===== src/rtl/mdr_ctrl.sv =====
// Memory data register with bus load/drive and its own data-memory req/ready handshake.
// Handles byte/half/word loads with sign/zero extension and reports busy/done/err.
//
// state | meaning
// IDLE  | waiting for bus write or memory command
// REQ   | mem_req asserted, waiting for mem_ready or timeout
// DONE  | one-cycle completion pulse
module mdr_ctrl #(
    parameter int DATA_W  = 24,
    parameter int TIMEOUT = 15,
    parameter int TO_W    = 8
) (
    input  logic              clk,
    input  logic              rst_n,
    input  logic              write,
    input  logic              read_bus,
    input  logic [DATA_W-1:0] data_in,
    output logic [DATA_W-1:0] Bus_out,
    output logic [DATA_W-1:0] DMEM,
    input  logic              mem_rd_cmd,
    input  logic              mem_wr_cmd,
    input  logic [1:0]        size,
    input  logic              sext,
    output logic              mem_req,
    output logic              mem_we,
    input  logic [DATA_W-1:0] mem_rdata,
    input  logic              mem_ready,
    output logic              busy,
    output logic              done,
    output logic              err
);

    typedef enum logic [1:0] {
        IDLE = 2'b00,
        REQ  = 2'b01,
        DONE = 2'b10
    } state_t;

    state_t            state, state_nxt;
    logic [DATA_W-1:0] mdr, mdr_nxt;
    logic [TO_W-1:0]   cnt, cnt_nxt;
    logic              err_q, err_nxt;
    logic              we_q, we_nxt;
    logic [1:0]        size_q, size_nxt;
    logic              sext_q, sext_nxt;
    logic [DATA_W-1:0] load_val;
    logic [TO_W-1:0]   cnt_inc;

    assign cnt_inc = cnt + 1'b1;

    // Narrow loads take the low byte/half; size is the value latched with the command.
    always_comb begin
        load_val = mem_rdata;
        case (size_q)
            2'b00: load_val = {{(DATA_W-8){sext_q & mem_rdata[7]}}, mem_rdata[7:0]};
            2'b01: load_val = {{(DATA_W-16){sext_q & mem_rdata[15]}}, mem_rdata[15:0]};
            default: load_val = mem_rdata;
        endcase
    end

    always_ff @(posedge clk or negedge rst_n) begin
        if (!rst_n) begin
            state  <= IDLE;
            mdr    <= '0;
            cnt    <= '0;
            err_q  <= 1'b0;
            we_q   <= 1'b0;
            size_q <= 2'b00;
            sext_q <= 1'b0;
        end else begin
            state  <= state_nxt;
            mdr    <= mdr_nxt;
            cnt    <= cnt_nxt;
            err_q  <= err_nxt;
            we_q   <= we_nxt;
            size_q <= size_nxt;
            sext_q <= sext_nxt;
        end
    end

    always_comb begin
        state_nxt = state;
        mdr_nxt   = mdr;
        cnt_nxt   = cnt;
        err_nxt   = err_q;
        we_nxt    = we_q;
        size_nxt  = size_q;
        sext_nxt  = sext_q;
        case (state)
            IDLE: begin
                if (write) begin
                    mdr_nxt = data_in;
                end else if (mem_wr_cmd) begin
                    state_nxt = REQ;
                    we_nxt    = 1'b1;
                    err_nxt   = 1'b0;
                    cnt_nxt   = '0;
                end else if (mem_rd_cmd) begin
                    state_nxt = REQ;
                    we_nxt    = 1'b0;
                    size_nxt  = size;
                    sext_nxt  = sext;
                    err_nxt   = 1'b0;
                    cnt_nxt   = '0;
                end
            end
            REQ: begin
                if (mem_ready) begin
                    state_nxt = DONE;
                    if (!we_q) mdr_nxt = load_val;
                end else begin
                    cnt_nxt = cnt_inc;
                    if (cnt_inc == TO_W'(TIMEOUT)) begin
                        state_nxt = IDLE;
                        err_nxt   = 1'b1;
                    end
                end
            end
            DONE: state_nxt = IDLE;
            default: state_nxt = IDLE;
        endcase
    end

    assign mem_req = (state == REQ);
    assign mem_we  = (state == REQ) && we_q;
    assign busy    = (state != IDLE);
    assign done    = (state == DONE);
    assign err     = err_q;
    assign DMEM    = mdr;
    assign Bus_out = read_bus ? mdr : '0;

endmodule


===== config.mk =====
export PLATFORM = ihp-sg13g2
export DESIGN_NAME = mdr_ctrl
export DESIGN_NICKNAME = d
export VERILOG_FILES = /design/src/rtl/mdr_ctrl.sv
export SDC_FILE = /design/constraint.sdc
export NUM_CORES = 1
export LEC_CHECK = 0
export BUFFER_PORTS_ARGS = -buffer_cell sg13g2_buf_4
export CORE_MARGIN = 20
export CORE_UTILIZATION = 30
export CTS_CLUSTER_SIZE = 6
export DETAILED_ROUTE_END_ITERATION = 10
export MAX_ROUTING_LAYER = Metal4
export PLACE_DENSITY = 0.55
export SKIP_LAST_GASP = 1
export SYNTH_ARGS = -nofsm -noshare
export SYNTH_HDL_FRONTEND = slang
export SYNTH_SLANG_ARGS = --single-unit

===== constraint.sdc =====
create_clock -name clk -period 1.2 [get_ports clk]
set_input_delay 0.24 -clock clk [delete_from_list [all_inputs] [get_ports clk]]
set_output_delay 0.24 -clock clk [all_outputs]
set_load 0.02 [all_outputs]

# After elaboration in Yosys (flattened, before gate mapping)
# Cells that the tools add are included.
# W data, S select, Z words.
[totals]
output_inout_bits = 53
regBits = 39
word_cells = 60
inputBits = 58
[classes]
mux = 24
n_bitwise = 4
add_sub_neg = 1
reduce_logical = 12
n_eq_ne = 12
[op_table]
columns = ["cell", "n"]
rows = [
  ["$mux W24", 4],
  ["$pmux W24 S2", 2],
  ["$mux W8", 4],
  ["$pmux W8 S2", 1],
  ["$reduce_and A4 Y1", 3],
  ["$mux W2", 5],
  ["$add A8 B1 Y8 const B", 1],
  ["$eq A8 B4 Y1 const B", 1],
  ["$ne A2 B2 Y1 const B", 4],
  ["$mux W1", 6],
  ["$reduce_and A3 Y1", 2],
  ["$reduce_bool A2 Y1", 3],
  ["$reduce_and A5 Y1", 1],
  ["$eq A2 B1 Y1 const B", 2],
  ["$logic_not A2 Y1", 2],
  ["$ne A2 B1 Y1 const B", 2],
  ["$pmux W2 S2", 1],
  ["$ne A3 B1 Y1 const B", 1],
  ["$ne A3 B3 Y1 const B", 1],
  ["$and A1 B1 Y1", 2],
  ["$eq A2 B2 Y1 const B", 1],
  ["$not A1 Y1", 2],
  ["$pmux W1 S2", 1],
  ["$logic_and A1 B1 Y1", 1],
]

# Longest topological paths before layout
# Gate-level depths: netlist of the first run.
[depth]
ltp_word = 5
ltp_mapped = 6
ltp_nobuf = 5

# Worst setup path before layout of the first run
# OpenSTA, ideal clock, no wires.
[synth_path]
kind = "register to register"
from = "register state[0]"
to = "register mdr[22] (netlist: DMEM[22])"
path_stages_with_launch = 5
synth_period_minus_slack_ns = 0.925
n_path_buf = 1
setup_slack_ns = 0.275
t_required_ns = 1.078
setup_time_ns = 0.122
arrival_time_ns = 0.803
path_cell_list = "dfrbpq_1 -> nand3b_1 -> a21oi_2 -> buf_8 -> mux2_1"
[synth_between]
elab_chain_cells = 3
word_cells_on_any_way = 8
classes_between = "eq/ne (4); mux (1); reduce/logical (3)"
[synth_rtl]
columns = ["element", "line_no", "rtl"]
rows = [
  ["from (decl)", "39", "state_t state, state_nxt;"],
  ["from (signal assigned)", "71", "state <= state_nxt;"],
  ["$eq A2 B1 Y1 / $logic_not A2 Y1 (equally long branches)", "89", "case (state)"],
  ["$ne A2 B2 Y1 (no line) (tied with other cells)", "-", ""],
  ["$reduce_and A4 Y1 (no line)", "-", ""],
  ["to (signal assigned)", "72", "mdr <= mdr_nxt;"],
  ["to (decl)", "40", "logic [DATA_W-1:0] mdr, mdr_nxt;"],
]
# Parallel ways exist; a longest one is shown, timed or not.
# A chain may end at the register's enable or synchronous reset.

# Final worst setup path of the first run
[layout_path]
from = "register state[1]"
to = "output mem_we"
[layout_between]
elab_chain_cells = 2
[layout_rtl]
columns = ["element", "line_no", "rtl"]
rows = [
  ["$eq A2 B1 Y1", "125", "assign mem_we = (state == REQ) && we_q;"],
  ["$logic_and A1 B1 Y1", "125", ""],
  ["to (decl)", "25", "output logic mem_we,"],
]
# Every way passes these cells.

==> results of run 1 <==
## worst max-delay path, stage by stage (launching register included)
cell and delay [ns]:
dfrbpq_2 0.21, nand2b_2 0.14, inv_4 0.05, buf_2 0.08, and2_1 0.09, buf_4 0.10
## worst min-delay path by stage
stage	slack, ns	cells after the start	end	from
floorplan	0.28	2	we_q	we_q
CTS	0.19	2	sext_q	sext
detailed placement	0.29	2	err	err
global placement	0.29	2	err	err
global route	0.18	2	size_q[0]	size[0]
finish	0.20	2	sext_q	sext
## cell type report
cell class,instances,area [µm²],share of cell area
multi-input cells,151,1970,0.330
clock buffers,9,131,0.0219
clock inverters,1,5.44,0.000913
flip-flops and latches,39,1910,0.321
inverters,13,76.2,0.0128
repair buffers,141,1870,0.314
## power groups by stage
stage,clock network (mW),logic [mW],registers (mW)
finish,0.569,2.31,2.69
global route,0.628,2.49,2.76
CTS,0.586,2.35,2.71
detailed placement,0,2.33,2.72
global placement,0,2.32,2.73
floorplan,0,1.07,2.85
## routing by layer
layer	GRT usage	vias up	wire, µm
Metal5	-	-	0
Metal4	0	0	15
Metal3	0.0951	4	4780
Metal2	0.137	813	5280
Metal1	-	1052	-
## cell families after synthesis
family                    after synthesis  share of synthesized area
muxes                                  55                      0.243
AOI/OAI and AO/OA                      21                     0.0560
DFF                                    39                      0.465
buffers and inverters                  23                     0.0561
and+or+nand+nor                        72                      0.169
xor gates and xnor gates                3                     0.0106
## repair_timing
item | 4_1_cts | 5_1_grt
pin swaps | 0 | 0
resized for setup | 3 | 1
endpoints found under the setup margin | 2 | 2
hold buffers | 0 | 0
setup buffers | 1 | 4
## flip-flops by register name (all words and copies together) (netlist names)
name and count:
DMEM 24, cnt 8, size_q 2, we_q 1, err 1, state 2, sext_q 1
## cells in the mapped netlist, types with 3 or more instances
master,n
a22oi_1,10
nand2_1,10
buf_8,4
buf_1,3
dfrbpq_1,39
inv_1,12
nand3_1,8
mux2_1,55
o21ai_1,5
and2_1,32
nor3_2,3
a21o_1,3
## per-stage QoR
step / util / instances / power [mW]
6_report: 0.451 / 354 / 5.58
5_1_grt: 0.451 / 354 / 5.88
4_1_cts: 0.448 / 350 / 5.64
3_5_place_dp: 0.437 / 339 / 5.05
3_3_place_gp: 0.437 / 339 / 5.05
2_1_floorplan: - / 213 / 3.92
==> flow_metrics.tcl, run 1 <==
set metrics [dict create \
    die_y_um 157 \
    grt_pass1_wl_um 15100 \
    dpl-instance-area_um2 5780 \
    gp_congestion 0.600 \
    grt_pass1_vias 2158 \
    avgViaCountPerCell 5.28 \
    power_frac_comb 0.415 \
    syn2layout_area_growth_pct 45.2 \
    tightest_slew_ns 0.345 \
    fin_crit_sh 0.944 \
    die_area_um2 24600 \
    ys_warn_count 1 \
    tap_cells 0 \
    netSwitchingFraction 0.277 \
    synth_area_leaders "dfrbpq_1, mux2_1, and2_1" \
    grt-ovfl-total 0 \
    grt_setup_unrepaired "no" \
    fin_area_um2 5960 \
    reg2reg_depth 6 \
    crit_path_end "mem_we" \
    yosys.area.top_type "dfrbpq_1" \
    dp_hpwl_um 8470 \
    startpoint "state[1]" \
    cts_sinks 39 \
    drtAntennaViolNets 0 \
    wire_per_inst_um 28.4 \
    clkTransAtPathRegs_ns 0.04 \
    yosysTopAreaCellShare 0.465 \
    drv_fanout 0 \
    synth_area_per_cell_um2 19.3 \
    final_cell_mix "buf_4, mux2_1, dfrbpq_1, and2_1, buf_1" \
    setup.worst_path.start_class "register" \
    syn_nets 271 \
    syn_area_um2 4110 \
    layout_commonest_cell "buf_4" \
    pre_cts_ws_ns 0.0932 \
    antenna_found_initial 0 \
    r2r_start "state[1]" \
    drive_gt1_frac 0.387 \
    nets 413 \
    fmaxAchievable_ghz 0.883 \
    outcome "complete, no violations" \
    hold_ws_ns 0.198 \
    antenna_cells 0 \
    hp-class "input port to register" \
    via_count 1869 \
    max_slew_margin 0.863 \
    io_buffers 110 \
    worst_setup_path_end_kind "primary output" \
    drt_iter0_drc 62 \
    fin_ws_ns 0.0677 \
    io_pins 111 \
    crit_arrival_ns 0.89 \
    std_cell_rows 30 \
    routed_wl_um 10100 \
    cap_violations 0 \
    htree_levels 3 \
    core_area_um2 13200 \
    r2r_end "cnt[6]" \
    ys_seq_area_frac 0.465 \
    grt.total_usage 0.0790 \
    tns_ns 0 \
    p_int_mw 4.03 \
    finalHoldViolCount 0 \
    clk_path_buf_depth 2 \
    n_fill_cell 805 \
    finalCriticalPeriod_ns 1.13 \
    setup_viol 0 \
    synth.distinct_cells 31 \
    die_w_um 157 \
    crit_fanout 5 \
    ys.flop_type "dfrbpq_1" \
    cts_root_buf "buf_4" \
    ff2ff_setup_slack_ns 0.11 \
    drcViolationCount 0 \
    switching_power_mw 1.54 \
    ys_ff_latch 39 \
    dr.pass1.iters 4 \
    start_util 0.310 \
    critical_path_class "register to primary output" \
    cts_buffers 9 \
    powerDensity_nw_per_um2 935 \
    leakagePower_nw 501 \
    cts_tree "built" \
    clk-insertion-delay-late_ns 0.23 \
    worstPathRequired_ns 0.96 \
    grt_max_degree 9 \
    finClkSkew_ns 0.00625 \
    slew_viol_final 0 \
    synth_cells 213 \
    ir_drop_v 0.0129 \
    seqPwrFrac 0.483 \
    clkPwrFrac 0.102 \
]
(Power assumes the default switching activity.)
==> inputs of run 2 (changes only) <==
--- a/config.mk
+++ b/config.mk
@@ -7,11 +7,11 @@
 export LEC_CHECK = 0
 export BUFFER_PORTS_ARGS = -buffer_cell sg13g2_buf_4
 export CORE_MARGIN = 20
-export CORE_UTILIZATION = 30
+export CORE_UTILIZATION = 49
 export CTS_CLUSTER_SIZE = 6
 export DETAILED_ROUTE_END_ITERATION = 10
 export MAX_ROUTING_LAYER = Metal4
-export PLACE_DENSITY = 0.55
+export PLACE_DENSITY = 0.83
 export SKIP_LAST_GASP = 1
 export SYNTH_ARGS = -nofsm -noshare
 export SYNTH_HDL_FRONTEND = slang
==> run 2 against run 1 <==
  * Register-to-register slack about the same
  * Global-route usage is 3.5 points higher
  * First-iteration DRC count up 3.2%
  * Setup slack better by 0.0037 ns
  * Combinational power about the same
  * Clock skew down 0.0014 ns
  * Critical path depth down 1
  * Critical endpoint is now mem_req
==> flow_metrics.tcl, run 2 (synthesis gave the netlist of run 1 again) <==
set metrics [dict create \
    critical_path_class "register to primary output" \
    r2r_start "state[1]" \
    finClkSkew_ns 0.00486 \
    cts_root_buf "buf_4" \
    finalCriticalPeriod_ns 1.13 \
    cts_sinks 39 \
    max_slew_margin 0.854 \
    routed_wl_um 10100 \
    core_area_um2 7930 \
    critical_path.cell_chain "nand2b_2 -> inv_4 -> buf_4 -> buf_4" \
    layout_commonest_cell "buf_4" \
    syn2layout_area_growth_pct 43.1 \
    antenna_found_initial 0 \
    r2r_end "DMEM[23]" \
    wire_per_inst_um 29.1 \
    worstHoldEndpoint "sext_q" \
    routed-wl-metal3_um 4930 \
    grt_pass1_wl_um 15500 \
    wl_metal4_um 32 \
    drv_fanout 0 \
    clkTransAtPathRegs_ns 0.04 \
    drtAntennaViolNets 0 \
    ir_drop_v 0.00795 \
    tap_cells 0 \
    design_power_total_mw 5.55 \
    std_cell_rows 23 \
    setup.worst_path.start_class "register" \
    htree_levels 3 \
    start_util 0.518 \
    clk-insertion-delay-late_ns 0.22 \
    worst_setup_path_end_kind "primary output" \
    reg2reg_depth 6 \
    die_w_um 132 \
    grt-ovfl-total 0 \
    cpPeakStageDelay_ns 0.22 \
    finalHoldViolCount 0 \
    dp.cells 336 \
    final_cell_count_no_fill 347 \
    ff2ff_setup_slack_ns 0.10 \
    hold_path_depth 2 \
    fmaxAchievable_ghz 0.886 \
    clk_path_buf_depth 2 \
    cts_buffers 9 \
    crit_fanout 7 \
    critPathSlowestCell "dfrbpq_1" \
    avgViaCountPerCell 5.54 \
    fin_crit_sh 0.941 \
    die_y_um 132 \
    die_area_um2 17300 \
    ctsHoldBuffers 0 \
    hp-class "input port to register" \
    slew_viol_final 0 \
    via_count 1921 \
    tightest_slew_ns 0.367 \
    dr.pass1.iters 4 \
    setup_viol 0 \
    cap_violations 0 \
    wl_metal2_um 5130 \
    drt_iter0_drc 64 \
    grt_max_degree 9 \
    grt_pass1_vias 2127 \
    drcViolationCount 0 \
    dp_hpwl_um 8590 \
    cpMostUsedCell "buf_4" \
    powerDensity_nw_per_um2 945 \
    n_fill_cell 349 \
    tns_ns 0 \
    worstPathRequired_ns 0.96 \
    largest_reg_flops 24 \
    leakagePower_nw 183 \
    fin_util 0.741 \
    min-delay-start "sext" \
    gp_congestion 0.742 \
    io_buffers 110 \
    drive_gt1_frac 0.395 \
    final_cell_mix "buf_4, mux2_1, dfrbpq_1, and2_1, buf_1" \
    io_pins 111 \
    outcome "complete, no violations" \
    antenna_cells 0 \
    crit_arrival_ns 0.89 \
    cts_tree "built" \
    grt.total_usage 0.114 \
    grt_setup_unrepaired "no" \
    nets 406 \
]
-- run 2: how the worst max path moves through the flow --
stage	startpoint	to	cells past startpoint	slack, ns
2_1_floorplan	state[0]	DMEM[22]	4	0.27
3_3_place_gp	mem_ready	DMEM[2]	5	0.12
3_5_place_dp	mem_ready	DMEM[6]	5	0.09
4_1_cts	state[1]	mem_req	4	0.04
5_1_grt	state[1]	mem_req	4	0.002
6_report	state[1]	mem_req	4	0.07
-- run 2: metrics by stage --
step	instance area [µm²]	setup WS [ns]	hold WS (ns)
floorplan	4110	0.275	0.284
global placement	5730	0.117	0.284
detailed placement	5730	0.0867	0.289
CTS	5870	0.0392	0.206
global route	5880	0.00166	0.200
finish	5880	0.0714	0.209
-- run 2: repair_timing --
| action | CTS | global route |
|---|---|---|
| setup buffers | 1 | 0 |
| endpoints found under the setup margin | 1 | 8 |
| resized for setup | 0 | 2 |
-- run 2: area by class of cell --
class	count	area, µm²	share of cell area
Timing Repair Buffer	134	1790	0.304
Clock inverter	1	5.44	0.000926
Multi-Input combinational cell	151	1970	0.334
Sequential cell	39	1910	0.325
Clock buffer	9	131	0.0222
Inverter	13	76.2	0.0130
-- run 2: per-layer routing --
layer   share of wire  global-route usage  up-vias
Metal3           0.49               0.138       11
Metal2           0.51               0.197      872
Metal1              -                   -     1038
Metal4         0.0032                   0        0
Metal5              0                   -        -
-- run 2: report_power, final --
part	total, mW	switching [mW]	internal, mW
logic	2.28	0.981	1.29
registers	2.71	0.288	2.42
clock network	0.571	0.293	0.277
-- run 2: worst max-delay path, delay by kind of cell (launching register included) --
family | cells | cell delay, ns
flops | 1 | 0.22
simple gates | 1 | 0.15
buf+inv | 3 | 0.30
==> inputs of run 3 (changes only) <==
--- a/config.mk
+++ b/config.mk
@@ -6,12 +6,14 @@
 export NUM_CORES = 1
 export LEC_CHECK = 0
 export BUFFER_PORTS_ARGS = -buffer_cell sg13g2_buf_4
+export CELL_PAD_IN_SITES_DETAIL_PLACEMENT = 1
+export CELL_PAD_IN_SITES_GLOBAL_PLACEMENT = 1
 export CORE_MARGIN = 20
-export CORE_UTILIZATION = 49
+export CORE_UTILIZATION = 38
 export CTS_CLUSTER_SIZE = 6
 export DETAILED_ROUTE_END_ITERATION = 10
 export MAX_ROUTING_LAYER = Metal4
-export PLACE_DENSITY = 0.83
+export PLACE_DENSITY = 0.82
 export SKIP_LAST_GASP = 1
 export SYNTH_ARGS = -nofsm -noshare
 export SYNTH_HDL_FRONTEND = slang
==> run 3 against run 2 <==
  * Sequential share of layout area about the same
  * Cell count decreased by 0.29%
  * First-iteration DRC count increased by 42%
  * Via count increased by 0.99%
  * Combinational power about the same
  * Final area increased by 0.31%
  * Fmax increased by 4.8%
  * Wire length increased by 9.1%
  * Clock skew increased by 0.0037 ns
  * Critical path type unchanged
  * Critical endpoint unchanged
==> flow_metrics.tcl, run 3 (synthesis gave the netlist of run 1 again) <==
set metrics [dict create \
    tap_cells 0 \
    std_cell_rows 26 \
    grt_pass1_wl_um 16500 \
    die_y_um 144 \
    gp_congestion 0.642 \
    final_cell_count_no_fill 346 \
    critical_path_class "register to primary output" \
    cts_root_buf "buf_4" \
    drv_fanout 0 \
    grt.total_usage 0.104 \
    hold_ws_ns 0.203 \
    routed-wl-metal3_um 5000 \
    wire_per_inst_um 31.8 \
    powerDensity_nw_per_um2 947 \
    crit_arrival_ns 0.84 \
    fin_crit_sh 0.898 \
    io_buffers 110 \
    fin_util 0.579 \
    cts_buffers 9 \
    tightest_slew_ns 0.309 \
    nets 405 \
    power_frac_comb 0.412 \
    avgViaCountPerCell 5.61 \
    seqPwrFrac 0.484 \
    grt_max_degree 9 \
    setup.worst_path.start_class "register" \
    cts_sinks 39 \
    wl_metal2_um 5950 \
    final_cell_mix "buf_4, mux2_1, dfrbpq_1, and2_1, buf_1" \
    wl_metal4_um 53 \
    n_fill_cell 644 \
    dp_hpwl_um 9260 \
    layout_commonest_cell "buf_4" \
    finalHoldViolCount 0 \
    dp.cells 335 \
    drcViolationCount 0 \
    crit_fanout 8 \
    via_count 1940 \
    slew_viol_final 0 \
    design_power_total_mw 5.58 \
    grt_pass1_vias 2212 \
    dr.pass1.iters 4 \
    drive_gt1_frac 0.399 \
    worst_setup_path_end_kind "primary output" \
    finClkSkew_ns 0.00855 \
    clkPwrFrac 0.104 \
    finalCriticalPeriod_ns 1.08 \
    drtAntennaViolNets 0 \
    die_w_um 144 \
    routed_wl_um 11000 \
    grt-ovfl-total 0 \
    max_slew_margin 0.877 \
    grt_setup_unrepaired "no" \
    p_int_mw 4.00 \
    tns_ns 0 \
    clk_path_buf_depth 2 \
    clk-insertion-delay-late_ns 0.23 \
    drt_iter0_drc 91 \
    outcome "complete, no violations" \
    clkTransAtPathRegs_ns 0.04 \
    syn2layout_area_growth_pct 43.6 \
    antenna_found_initial 0 \
    setup_viol 0 \
    core_area_um2 10200 \
    netSwitchingFraction 0.283 \
    io_pins 111 \
    cap_violations 0 \
    start_util 0.403 \
    cts_tree "built" \
    leakagePower_nw 288 \
    die_area_um2 20700 \
    switching_power_mw 1.58 \
    antenna_cells 0 \
    hp-class "input port to register" \
    ir_drop_v 0.00966 \
    htree_levels 3 \
    largest_reg_flops 24 \
    fmaxAchievable_ghz 0.928 \
    worstPathRequired_ns 0.96 \
]
==> run 3: cell count changes in the layout (fill, tap and decap cells not counted), sizes merged <==
cell and delta:
buf -1
==> run 3: per-stage QoR <==
stage	setup slack, ns	cell area (µm²)
finish	0.123	5890
global route	0.0409	5890
CTS	0.00887	5880
detailed placement	0.0979	5740
global placement	0.107	5740
floorplan	0.275	4110
==> run 3: worst max-delay path, stage by stage, from the launching register on <==
cell and delay (ns):
dfrbpq_2 0.21, nand2b_2 0.13, inv_4 0.07, buf_8 0.10, buf_4 0.10
==> run 3: worst paths after layout <==
| kind | start | to | slack [ns] | depth (start not counted) |
|---|---|---|---|---|
| min in group asynchronous | rst_n | DMEM[8] | 0.21 | 1 |
| max in group asynchronous | rst_n | DMEM[19] | 0.63 | 3 |
| setup / recovery | state[1] | mem_req | 0.12 | 4 |
| setup reg to reg | state[1] | DMEM[23] | 0.14 | 5 |
| hold reg to reg | err | err | 0.30 | 2 |
| hold / removal | size[0] | size_q[0] | 0.20 | 2 |
==> run 3: repair_timing <==
item,4_1_cts,5_1_grt
endpoints found under the setup margin,2,1
resized for setup,0,3
hold buffers,0,0
setup buffers,1,0
==> run 3: area by class of cell <==
cell class / instances / area [µm²] / share of cell area
clock buffer: 9 / 131 / 0.0222
clock inverter: 1 / 5.44 / 0.000923
inverter: 13 / 76.2 / 0.0129
multi-input combinational: 151 / 1970 / 0.333
sequential: 39 / 1910 / 0.325
timing repair buffer: 133 / 1800 / 0.306
==> run 3: power by group through the flow <==
stage          combinational (mW)  sequential, mW  clock (mW)
2_1_floorplan                1.07            2.85           0
3_3_place_gp                 2.28            2.72           0
3_5_place_dp                 2.32            2.73           0
4_1_cts                      2.34            2.71       0.604
5_1_grt                      2.46            2.76       0.649
6_report                     2.30            2.70       0.579
==> run 3: metal layers <==
layer | part of all wire | vias up | track usage
Metal1 | - | 1037 | -
Metal2 | 0.54 | 889 | 0.193
Metal3 | 0.45 | 14 | 0.116
Metal4 | 0.0048 | 0 | 0
Metal5 | 0 | - | -
